### src/rtl/state_sequencer_if.sv
// Handshake bundle between the board controls and the one-hot display
// sequencer: run/step/clear flow in, seven state lines and tick flow out.
interface state_sequencer_if;
  logic run;
  logic step;
  logic clear;
  logic stateOut_0;
  logic stateOut_1;
  logic stateOut_2;
  logic stateOut_3;
  logic stateOut_4;
  logic stateOut_5;
  logic stateOut_6;
  logic tick;

  // Driver side (keys/switches, or a testbench)
  modport master (
    output run, step, clear,
    input  stateOut_0, stateOut_1, stateOut_2, stateOut_3,
           stateOut_4, stateOut_5, stateOut_6, tick
  );

  // Sequencer side
  modport slave (
    input  run, step, clear,
    output stateOut_0, stateOut_1, stateOut_2, stateOut_3,
           stateOut_4, stateOut_5, stateOut_6, tick
  );
endinterface

### src/rtl/state_sequencer.sv
// One-hot S0..S6 sequencer for the hex display decoder. Advances on a
// dwell timer (while run=1) or on each rising edge of the raw step key,
// S6 wraps to S1, clear returns to S0. Outputs are purely registered and
// any non-one-hot state self-recovers to S0 on the next edge.
module state_sequencer #(
  parameter int DWELL = 50_000_000,  // cycles per state under auto-advance
  parameter int CW    = 26           // dwell counter width, 2^CW > DWELL
) (
  input  logic             clk,
  input  logic             reset,
  state_sequencer_if.slave bus
);

  typedef enum logic [6:0] {
    S0 = 7'b0000001,
    S1 = 7'b0000010,
    S2 = 7'b0000100,
    S3 = 7'b0001000,
    S4 = 7'b0010000,
    S5 = 7'b0100000,
    S6 = 7'b1000000
  } state_e;

  // State kept as a raw vector so an upset into a non-one-hot pattern is
  // representable and can be detected.
  logic [6:0]    state_q, state_d;
  logic [6:0]    adv_state;
  logic          legal;
  logic [CW-1:0] cnt_q, cnt_d;
  logic          tick_q, tick_d;

  logic          sync1_q, sync2_q, prev_q;
  logic          step_edge;
  logic          expire;

  // Two-flop synchronizer for the asynchronous key plus an edge-detect flop
  always_ff @(posedge clk or posedge reset) begin
    if (reset) begin
      sync1_q <= 1'b0;
      sync2_q <= 1'b0;
      prev_q  <= 1'b0;
    end else begin
      sync1_q <= bus.step;
      sync2_q <= sync1_q;
      prev_q  <= sync2_q;
    end
  end

  // One request per rising edge, however long the key is held
  assign step_edge = sync2_q & ~prev_q;

  // Timer expiry only counts while running; a paused timer never fires
  assign expire = bus.run && (cnt_q == CW'(DWELL - 1));

  // Successor in the display loop and one-hot legality of the current state
  always_comb begin
    adv_state = S0;
    legal     = 1'b1;
    case (state_q)
      S0:      adv_state = S1;
      S1:      adv_state = S2;
      S2:      adv_state = S3;
      S3:      adv_state = S4;
      S4:      adv_state = S5;
      S5:      adv_state = S6;
      S6:      adv_state = S1;
      default: legal     = 1'b0;
    endcase
  end

  // Next state, dwell counter and tick; recovery > clear > step > timer
  always_comb begin
    state_d = state_q;
    cnt_d   = cnt_q;
    tick_d  = 1'b0;
    if (!legal) begin
      state_d = S0;
      cnt_d   = '0;
      tick_d  = 1'b1;
    end else if (bus.clear) begin
      // Clear in S0 is not a state change, so no tick
      state_d = S0;
      cnt_d   = '0;
      tick_d  = (state_q != S0);
    end else if (step_edge || expire) begin
      // A step edge landing on expiry is merged into one advance
      state_d = adv_state;
      cnt_d   = '0;
      tick_d  = 1'b1;
    end else if (bus.run) begin
      cnt_d   = cnt_q + CW'(1);
    end
  end

  // State, dwell counter and tick registers
  always_ff @(posedge clk or posedge reset) begin
    if (reset) begin
      state_q <= S0;
      cnt_q   <= '0;
      tick_q  <= 1'b0;
    end else begin
      state_q <= state_d;
      cnt_q   <= cnt_d;
      tick_q  <= tick_d;
    end
  end

  assign bus.stateOut_0 = state_q[0];
  assign bus.stateOut_1 = state_q[1];
  assign bus.stateOut_2 = state_q[2];
  assign bus.stateOut_3 = state_q[3];
  assign bus.stateOut_4 = state_q[4];
  assign bus.stateOut_5 = state_q[5];
  assign bus.stateOut_6 = state_q[6];
  assign bus.tick       = tick_q;

endmodule

### src/flat_wrapper.sv
// flat-port wrapper written by rule: the top's interface ports become plain ports
module state_sequencer_flat 
#(
  parameter int DWELL = 50_000_000,                                        
  parameter int CW    = 26                                               
)
  (clk, reset, bus_run, bus_step, bus_clear, bus_stateOut_0, bus_stateOut_1, bus_stateOut_2, bus_stateOut_3, bus_stateOut_4, bus_stateOut_5, bus_stateOut_6, bus_tick);
  state_sequencer_if bus_i ();
  input  logic clk;
  input  logic reset;
  input wire logic [$bits(bus_i.run)-1:0] bus_run;
  input wire logic [$bits(bus_i.step)-1:0] bus_step;
  input wire logic [$bits(bus_i.clear)-1:0] bus_clear;
  output wire logic [$bits(bus_i.stateOut_0)-1:0] bus_stateOut_0;
  output wire logic [$bits(bus_i.stateOut_1)-1:0] bus_stateOut_1;
  output wire logic [$bits(bus_i.stateOut_2)-1:0] bus_stateOut_2;
  output wire logic [$bits(bus_i.stateOut_3)-1:0] bus_stateOut_3;
  output wire logic [$bits(bus_i.stateOut_4)-1:0] bus_stateOut_4;
  output wire logic [$bits(bus_i.stateOut_5)-1:0] bus_stateOut_5;
  output wire logic [$bits(bus_i.stateOut_6)-1:0] bus_stateOut_6;
  output wire logic [$bits(bus_i.tick)-1:0] bus_tick;
  assign bus_i.run = bus_run;
  assign bus_i.step = bus_step;
  assign bus_i.clear = bus_clear;
  assign bus_stateOut_0 = bus_i.stateOut_0;
  assign bus_stateOut_1 = bus_i.stateOut_1;
  assign bus_stateOut_2 = bus_i.stateOut_2;
  assign bus_stateOut_3 = bus_i.stateOut_3;
  assign bus_stateOut_4 = bus_i.stateOut_4;
  assign bus_stateOut_5 = bus_i.stateOut_5;
  assign bus_stateOut_6 = bus_i.stateOut_6;
  assign bus_tick = bus_i.tick;
  state_sequencer #(.DWELL(DWELL), .CW(CW)) u_core (.clk(clk), .reset(reset), .bus(bus_i));
endmodule
### config.mk
export PLATFORM = ihp-sg13g2
export DESIGN_NAME = state_sequencer_flat
export DESIGN_NICKNAME = d
export VERILOG_FILES = /design/src/rtl/state_sequencer_if.sv /design/src/rtl/state_sequencer.sv /design/src/flat_wrapper.sv
export SDC_FILE = /design/constraint.sdc
export NUM_CORES = 1
export LEC_CHECK = 0
export BUFFER_PORTS_ARGS = -buffer_cell sg13g2_buf_2
export CAP_MARGIN = 20
export CORE_AREA = 22 22 108 111
export DETAILED_ROUTE_END_ITERATION = 12
export DIE_AREA = 0 0 130 133
export PLACE_DENSITY = 0.69
export SKIP_LAST_GASP = 1
export SYNTH_ARGS = -nofsm -noshare
export SYNTH_HDL_FRONTEND = slang
export SYNTH_SLANG_ARGS = --single-unit
### constraint.sdc
create_clock -name clk -period 2.1 [get_ports clk]
set_input_delay 0.42 -clock clk [delete_from_list [all_inputs] [get_ports clk]]
set_output_delay 0.42 -clock clk [all_outputs]
set_load 0.02 [all_outputs]
==> reports/metrics.cfg, run 1 <==
[run_status]
run_status = finished clean

[finish]
final_cells = 236
layout-drive-gt1-share = 0.110
fin_nets = 240
n_antenna_cell = 0
syn_to_final_growth_pct = 7.15
n_fill_cell = 429

[yosys]
synth_top_cell_area_share = 0.503
syn-num-nets = 212
synth_area_um2 = 3600
synth.largest_area_cell = dfrbpq_1
ys_seq_area_frac = 0.503
postSynthAreaPerCell_um2 = 17.4
synth_area_leaders = dfrbpq_1 (50%), nor2_1 (4.6%), xnor2_1 (4.4%)
synthCells = 207
synthDistinctLibCells = 28
synth-seq-cells = 37
yosys_warnings = 1

[sta]
drv_fanout = 0
setup_violations = 0
finalClockSkew_ns = 0.00333
hold_violations = 0
worst_slew_pin_slew_ns = 0.447
relSlewSlack = 0.822
fin_crit_sh = 0.732
drv_slew = 0
setup_tns_ns = 0
rsz0062_at_grt = no
max_clock_freq_ghz = 0.650
fin_crit_ns = 1.54

[pwr]
ir_drop_mv = 2.33
p_leak_nw = 238
seq_power_share = 0.652
powerDensity_nw_per_um2 = 407
pwr-share-comb = 0.145
sw_frac_of_total = 0.200
netSwitchingPower_w = 0.000315
clockPowerShare = 0.203
p_int_w = 0.00126

[worst_hold_path]
holdPathStages = 0
whs_endpoint = u_core.sync2_q
hp-class = register to register
min-delay-start = u_core.sync1_q

[global_routing]
grt_start_max_net_pins = 9
antenna_found_initial = 0
grt_pass1_vias = 1531
grt_pass1_wl_um = 8910
grt_overflow = 0
grt_util_all_layers = 0.0458

[worst_setup_path]
cpPeakStageDelay_ns = 0.24
r2r_slack_ns = 0.62
worst-r2r-cell-count = 6
worstPathCellList = buf_2 > nand4_1 > nor4_2 > and4_1 > a21o_2 > buf_1 > mux2_1
worstPathRequired_ns = 2.21
crit_type = input pin to register
cp_max_fo = 7
cp-end-kind = register
slowest_stage = nand4_1
cp-start-kind = input pin
crit_start = bus_run
reg2reg_to = u_core.state_q[3]
r2r-start = u_core.cnt_q[0]
cp.arrival_ns = 1.65

[cts]
cts_setup_buffers = 0
htreeDepth = 3
cts.clk_slew.worst_paths_ns = 0.04
numClockSinks = 37
clock_path_buffers = 2
holdBufCountCts = 0
cts_made_buffers = 9
clockRootBuffer = buf_4
clk_latency_ns = 0.22
tritoncts = built
cts_resized = 0

[placed_design]
portBuffers = 12
dp_cells = 224
place_congestion = 0.471
hpwl_um = 4060

[routing]
post_drt_via_cell_ratio = 6.32
route.detailed.drc = 0
drt-initial-drc-count = 52
ant_nets = 0
wl_um = 5380
avgRoutedWirePerCell_um = 22.8
vias = 1491
dr.pass1.iters = 4

[floorplanning]
core_um2 = 7470
initial_utilization = 0.482
num_tap_cells = 0
die_y_um = 133
die_w_um = 130
io_pins = 13
rows = 23
die_area_um2 = 17300

[flow_run]
maxCapViolations = 0

==> per-stage QoR <==
step | cell area (µm²) | power (W) | util | worst slack, ns | hold WS [ns]
2_1_floorplan | 3600 | 0.00122 | - | 0.676 | 0.184
3_3_place_gp | 3710 | 0.00126 | 0.497 | 0.373 | 0.187
3_5_place_dp | 3710 | 0.00126 | 0.497 | 0.324 | 0.188
4_1_cts | 3860 | 0.00159 | 0.517 | 0.568 | 0.200
5_1_grt | 3860 | 0.00164 | 0.517 | 0.507 | 0.208
6_report | 3860 | 0.00157 | 0.517 | 0.562 | 0.197
==> critical path, delay by kind of cell <==
kind	cells	cell delay, ns
simple gates	3	0.67
buf+inv	2	0.25
mux	1	0.18
compound gates	1	0.13
==> power groups by stage <==
stage	combinational, W	clock, W	sequential [W]
after detailed placement	0.000227	0	0.00104
final	0.000227	0.000319	0.00103
after global placement	0.000228	0	0.00104
after floorplan	0.000181	0	0.00104
after CTS	0.000228	0.000333	0.00103
after global routing	0.000250	0.000360	0.00103
==> cells in the final DEF (no fill, tap or decap) <==
cell type  instances
or3_1              1
and2_1             6
a21oi_1           15
nand2b_1           3
a21o_2             1
or2_1              1
nor3_1            12
nand2_1            9
buf_4              9
xor2_1            11
nor4_1             9
nand3_1           11
or4_1              3
inv_1             15
nor2b_1            3
o21ai_1            3
dfrbpq_1          37
buf_2             13
nand4_1           10
a21o_1             2
nand3b_1           3
buf_1             10
nor4_2             3
nor2_1            23
and3_1             2
xnor2_1           11
mux2_1             7
and4_1             3
==> sequential cells by signal, indices dropped and copies added, names as in the netlist <==
register / count
u_core.prev_q: 1
u_core.sync2_q: 1
u_core.bus.tick: 1
u_core.state_q: 7
u_core.sync1_q: 1
u_core.cnt_q: 26
==> layout make-up <==
cell class / instances / area [µm²] / area share
multi-input cells: 152 / 1640 / 0.426
flip-flops and latches: 37 / 1810 / 0.470
repair buffers: 23 / 191 / 0.0494
clock buffers: 9 / 131 / 0.0339
clock inverters: 3 / 16.3 / 0.00423
inverters: 12 / 65.3 / 0.0169
==> cell families after synthesis <==
logic type	Yosys count	synth area share
multiplexers	7	0.0353
AO/OA/AOI/OAI	21	0.0564
buffers and inverters	18	0.0403
XOR/XNOR	22	0.0887
flip-flops	37	0.503
AND/OR/NAND/NOR	102	0.276
==> layer usage <==
layer,vias to the layer above,GRT usage,wire [µm]
Metal5,-,0,0
Metal4,0,0,73
Metal3,16,0.0657,2210
Metal2,659,0.126,3100
Metal1,816,-,-
==> worst max path at each step <==
stage | end | slack (ns) | depth (start not counted)
2_1_floorplan | u_core.state_q[6] | 0.68 | 6
3_3_place_gp | u_core.state_q[3] | 0.37 | 7
3_5_place_dp | u_core.state_q[3] | 0.32 | 7
4_1_cts | u_core.state_q[3] | 0.57 | 7
5_1_grt | u_core.state_q[4] | 0.51 | 7
6_report | u_core.state_q[3] | 0.56 | 7
==> cell usage after synthesis, drive strengths merged <==
| library cell | number |
|---|---|
| nand3 | 11 |
| xor2 | 11 |
| nand2b | 3 |
| nor3 | 12 |
| nand2 | 9 |
| nand3b | 3 |
| or3 | 1 |
| dfrbpq | 37 |
| a21oi | 15 |
| and3 | 2 |
| buf | 6 |
| nand4 | 10 |
| or4 | 3 |
| or2 | 1 |
| nor2b | 3 |
| a21o | 3 |
| and2 | 6 |
| nor2 | 23 |
| o21ai | 3 |
| and4 | 3 |
| mux2 | 7 |
| nor4 | 12 |
| inv | 12 |
| xnor2 | 11 |
Power figures use the tool's default switching activity.
==> run 2, diff against run 1 <==
Settings changed: PLACE_DENSITY 0.69 to 0.72.
Clock period 2.1 ns to 1.4 ns, I/O delays scaled along.
==> reports/metrics.cfg, run 2 (synthesized netlist as in run 1, its figures left out) <==
[placed_design]
portBuffers = 12
pre_cts_ws_ns = -0.0360
place_congestion = 0.473
place_area_um2 = 3870
dp_cells = 242
hpwl_um = 4210

[finish]
n_antenna_cell = 0
regMostFlops = u_core.cnt_q
largest_reg_flops = 26
final_cells = 254
final_area_um2 = 4020
reg_top3 = u_core.cnt_q x26, u_core.state_q x7
layout_commonest_cell = dfrbpq_1
final_cell_mix = dfrbpq_1 (36), buf_1 (24), nor2_1 (23)
fin_nets = 258
layout-drive-gt1-share = 0.122
n_fill_cell = 423
syn_to_final_growth_pct = 11.6

[sta]
drv_slew = 0
fin_ws_ns = 0.109
hold_violations = 0
max_clock_freq_ghz = 0.775
drv_fanout = 0
rsz0062_at_grt = no
fin_crit_sh = 0.922
finalClockSkew_ns = 0.00513
fin_crit_ns = 1.29
setup_violations = 0
worst_slew_pin_slew_ns = 0.289
relSlewSlack = 0.885

[worst_hold_path]
whs_endpoint = u_core.sync1_q
hp-class = input pin to register
min-delay-start = bus_step
holdPathStages = 1

[flow_run]
maxCapViolations = 0

[global_routing]
grt_overflow = 0
antenna_found_initial = 0
grt_util_all_layers = 0.0465
grt_start_max_net_pins = 9
grt_pass1_vias = 1599
grt_pass1_wl_um = 9060

[worst_setup_path]
cp-start-kind = register
cp.arrival_ns = 1.39
cp_max_fo = 8
crit_type = register to register
worstPathCellList = and4_1 > nand4_1 > buf_1 > nor4_2 > nand3_1 > a21oi_1
worst-r2r-cell-count = 6
slowest_stage = dfrbpq_1
r2r-start = u_core.cnt_q[9]
reg2reg_to = u_core.cnt_q[25]
cp-end-kind = register
r2r_slack_ns = 0.11
cpPeakStageDelay_ns = 0.24
worstPathRequired_ns = 1.50

[routing]
ant_nets = 0
avgRoutedWirePerCell_um = 21.3
wl_um = 5400
post_drt_via_cell_ratio = 6.07
drt-initial-drc-count = 59
route.detailed.drc = 0
vias = 1542
dr.pass1.iters = 4

[cts]
clk_latency_ns = 0.22
clockRootBuffer = buf_4
cts_setup_buffers = 0
clock_path_buffers = 2
numClockSinks = 37
cts_made_buffers = 9
tritoncts = built
cts.clk_slew.worst_paths_ns = 0.04
htreeDepth = 3

[run_status]
run_status = finished clean

[pwr]
ir_drop_mv = 6.44
powerDensity_nw_per_um2 = 596
p_leak_nw = 229

[floorplanning]
die_area_um2 = 17300
rows = 23
num_tap_cells = 0
initial_utilization = 0.482
io_pins = 13
die_y_um = 133
die_w_um = 130
core_um2 = 7470

-- run 2: cell count changes in the layout (fill, tap and decap cells not counted) --
cell,before,now
buf_1,10,24
buf_2,13,15
buf_4,9,10
buf_8,0,1
dfrbpq_1,37,36
dfrbpq_2,0,1
-- run 2: timing repair --
item                       CTS  global route
resized for setup            0             1
hold buffers                 0             0
setup endpoints to repair    0             6
-- run 2: how the worst max path moves through the flow --
stage / endpoint / start / slack, ns / cells after the start
3_5_place_dp: u_core.cnt_q[23] / bus_run / -0.04 / 9
3_3_place_gp: u_core.cnt_q[21] / bus_run / -0.002 / 9
2_1_floorplan: u_core.state_q[6] / bus_run / 0.12 / 6
4_1_cts: u_core.cnt_q[23] / u_core.state_q[0] / 0.06 / 7
5_1_grt: u_core.cnt_q[25] / u_core.cnt_q[9] / 0.006 / 6
6_report: u_core.cnt_q[25] / u_core.cnt_q[9] / 0.11 / 6
-- run 2: stage by stage --
stage	total power [W]	setup TNS, ns	util	hold slack [ns]
2_1_floorplan	0.00184	0	-	0.184
3_3_place_gp	0.00193	-0.00455	0.518	0.184
3_5_place_dp	0.00194	-0.247	0.518	0.184
4_1_cts	0.00241	0	0.538	0.135
5_1_grt	0.00250	0	0.538	0.119
6_report	0.00239	0	0.538	0.147
-- run 2: routing by layer --
metal   global-route usage  wire, µm  up-vias
Metal5                   0         0        -
Metal1                   -         -      853
Metal4                   0        63        0
Metal3              0.0701      2320       12
Metal2               0.123      3020      677
-- run 2: critical path, delay by kind of cell, from the launching register on --
kind / cells / cell delay (ns)
and+or+nand+nor: 4 / 0.67
AOI/OAI and AO/OA: 1 / 0.08
DFF: 1 / 0.24
buffers and inverters: 1 / 0.17
-- run 2: power by group --
part	total (W)	switching, W	internal, W
logic	0.000383	0.000211	0.000171
clock network	0.000471	0.000229	0.000241
registers	0.00154	0.0000368	0.00150
-- run 2: cell type report --
type	instances	area (µm²)	area share
timing repair buffer	41	348	0.0867
sequential	37	1810	0.451
clock buffer	9	131	0.0325
clock inverter	3	16.3	0.00406
inverter	12	65.3	0.0163
multi-input combinational	152	1640	0.409
==> run 3, diff against run 2 <==
Settings changed: MAX_ROUTING_LAYER from default to Metal4.
==> reports/metrics.cfg, run 3 (synthesized netlist as in run 1, its figures left out) <==
[sta]
worst_slew_pin_slew_ns = 0.287
fin_ws_ns = 0.111
drv_slew = 0
drv_fanout = 0
fin_crit_ns = 1.29
finalClockSkew_ns = 0.00511
setup_violations = 0
rsz0062_at_grt = no
relSlewSlack = 0.885
fin_crit_sh = 0.921
setup_tns_ns = 0
max_clock_freq_ghz = 0.776
hold_violations = 0

[worst_setup_path]
crit_cells = 6
crit_family = simple AND/OR/NAND/NOR gates
cpPeakStageDelay_ns = 0.24
crit_type = register to register
cp-start-kind = register
cp.arrival_ns = 1.39
slowest_stage = dfrbpq_1
cp_max_fo = 8
worstPathCellList = and4_1 > nand4_1 > buf_1 > nor4_2 > nand3_1 > a21oi_1
cp-end-kind = register
crit_buf_inv = 1
worst-r2r-cell-count = 6
reg2reg_to = u_core.cnt_q[25]
r2r-start = u_core.cnt_q[8]
worstPathRequired_ns = 1.50
r2r_slack_ns = 0.11

[finish]
reg_top3 = u_core.cnt_q x26, u_core.state_q x7
final_cell_mix = dfrbpq_1 (36), buf_1 (24), nor2_1 (23)
layout_commonest_cell = dfrbpq_1
regMostFlops = u_core.cnt_q
final_area_um2 = 4020
largest_reg_flops = 26
final_cells = 254
layout-drive-gt1-share = 0.122
syn_to_final_growth_pct = 11.6
fin_nets = 258
post-route-util = 0.538
n_antenna_cell = 0

[worst_hold_path]
holdPathStages = 1
min-delay-start = bus_step
whs_endpoint = u_core.sync1_q
hp-class = input pin to register

[pwr]
p_leak_nw = 229
powerDensity_nw_per_um2 = 595
ir_drop_mv = 6.44

[cts]
cts_made_buffers = 9
htreeDepth = 3
clk_latency_ns = 0.22
clock_path_buffers = 2
holdBufCountCts = 0
cts.clk_slew.worst_paths_ns = 0.04
clockRootBuffer = buf_4
numClockSinks = 37
cts_setup_buffers = 0
tritoncts = built

[routing]
ant_nets = 0
wl_metal2_um = 3000
vias = 1547
drt-initial-drc-count = 56
route.detailed.drc = 0
avgRoutedWirePerCell_um = 21.2
dr.pass1.iters = 4
wl_metal3_um = 2320
post_drt_via_cell_ratio = 6.09
routed-wl-metal4_um = 71
wl_um = 5390

[placed_design]
pre_cts_ws_ns = -0.0360
place_congestion = 0.581
place_area_um2 = 3870
portBuffers = 12
dp_cells = 242
hpwl_um = 4210

[global_routing]
grt_pass1_wl_um = 9060
grt_util_all_layers = 0.0649
grt_start_max_net_pins = 9
grt_overflow = 0
grt_pass1_vias = 1615
antenna_found_initial = 0

[floorplanning]
die_area_um2 = 17300
io_pins = 13
initial_utilization = 0.482
num_tap_cells = 0
rows = 23
die_y_um = 133
core_um2 = 7470
die_w_um = 130

[flow_run]
maxCapViolations = 0

[run_status]
run_status = finished clean

==> run 3: how the worst max path moves through the flow <==
stage	start	to	slack, ns
after floorplan	bus_run	u_core.state_q[6]	0.12
after global placement	bus_run	u_core.cnt_q[21]	-0.002
after detailed placement	bus_run	u_core.cnt_q[23]	-0.04
after CTS	u_core.state_q[0]	u_core.cnt_q[23]	0.06
after global routing	u_core.cnt_q[9]	u_core.cnt_q[25]	0.007
final	u_core.cnt_q[8]	u_core.cnt_q[25]	0.11
==> run 3: area by class of cell <==
cell class	instances	area, µm²
Clock buffer	9	131
Clock inverter	3	16.3
Fill cell	423	3450
Inverter	12	65.3
Multi-Input combinational cell	152	1640
Sequential cell	37	1810
Timing Repair Buffer	41	348
==> run 3: per-stage QoR <==
step	hold WS (ns)	power, W
6_report	0.148	0.00239
5_1_grt	0.119	0.00250
4_1_cts	0.135	0.00241
3_5_place_dp	0.184	0.00194
3_3_place_gp	0.184	0.00193
2_1_floorplan	0.184	0.00184
==> run 3: where the power goes <==
| part | total (W) | internal [W] | switching (W) |
|---|---|---|---|
| registers | 0.00154 | 0.00150 | 0.0000366 |
| clock network | 0.000471 | 0.000241 | 0.000229 |
| logic | 0.000383 | 0.000171 | 0.000212 |
==> run 3: what timing repair did <==
action	4_1_cts	5_1_grt
setup endpoints to repair	0	6
gates resized for setup	0	1
endpoints found under the hold margin	0	0
==> run 3: per-layer routing <==
metal	part of all wire	vias up	global-route usage
Metal5	0	-	-
Metal4	0.013	0	0
Metal3	0.43	14	0.0699
Metal2	0.56	682	0.123
Metal1	-	851	-
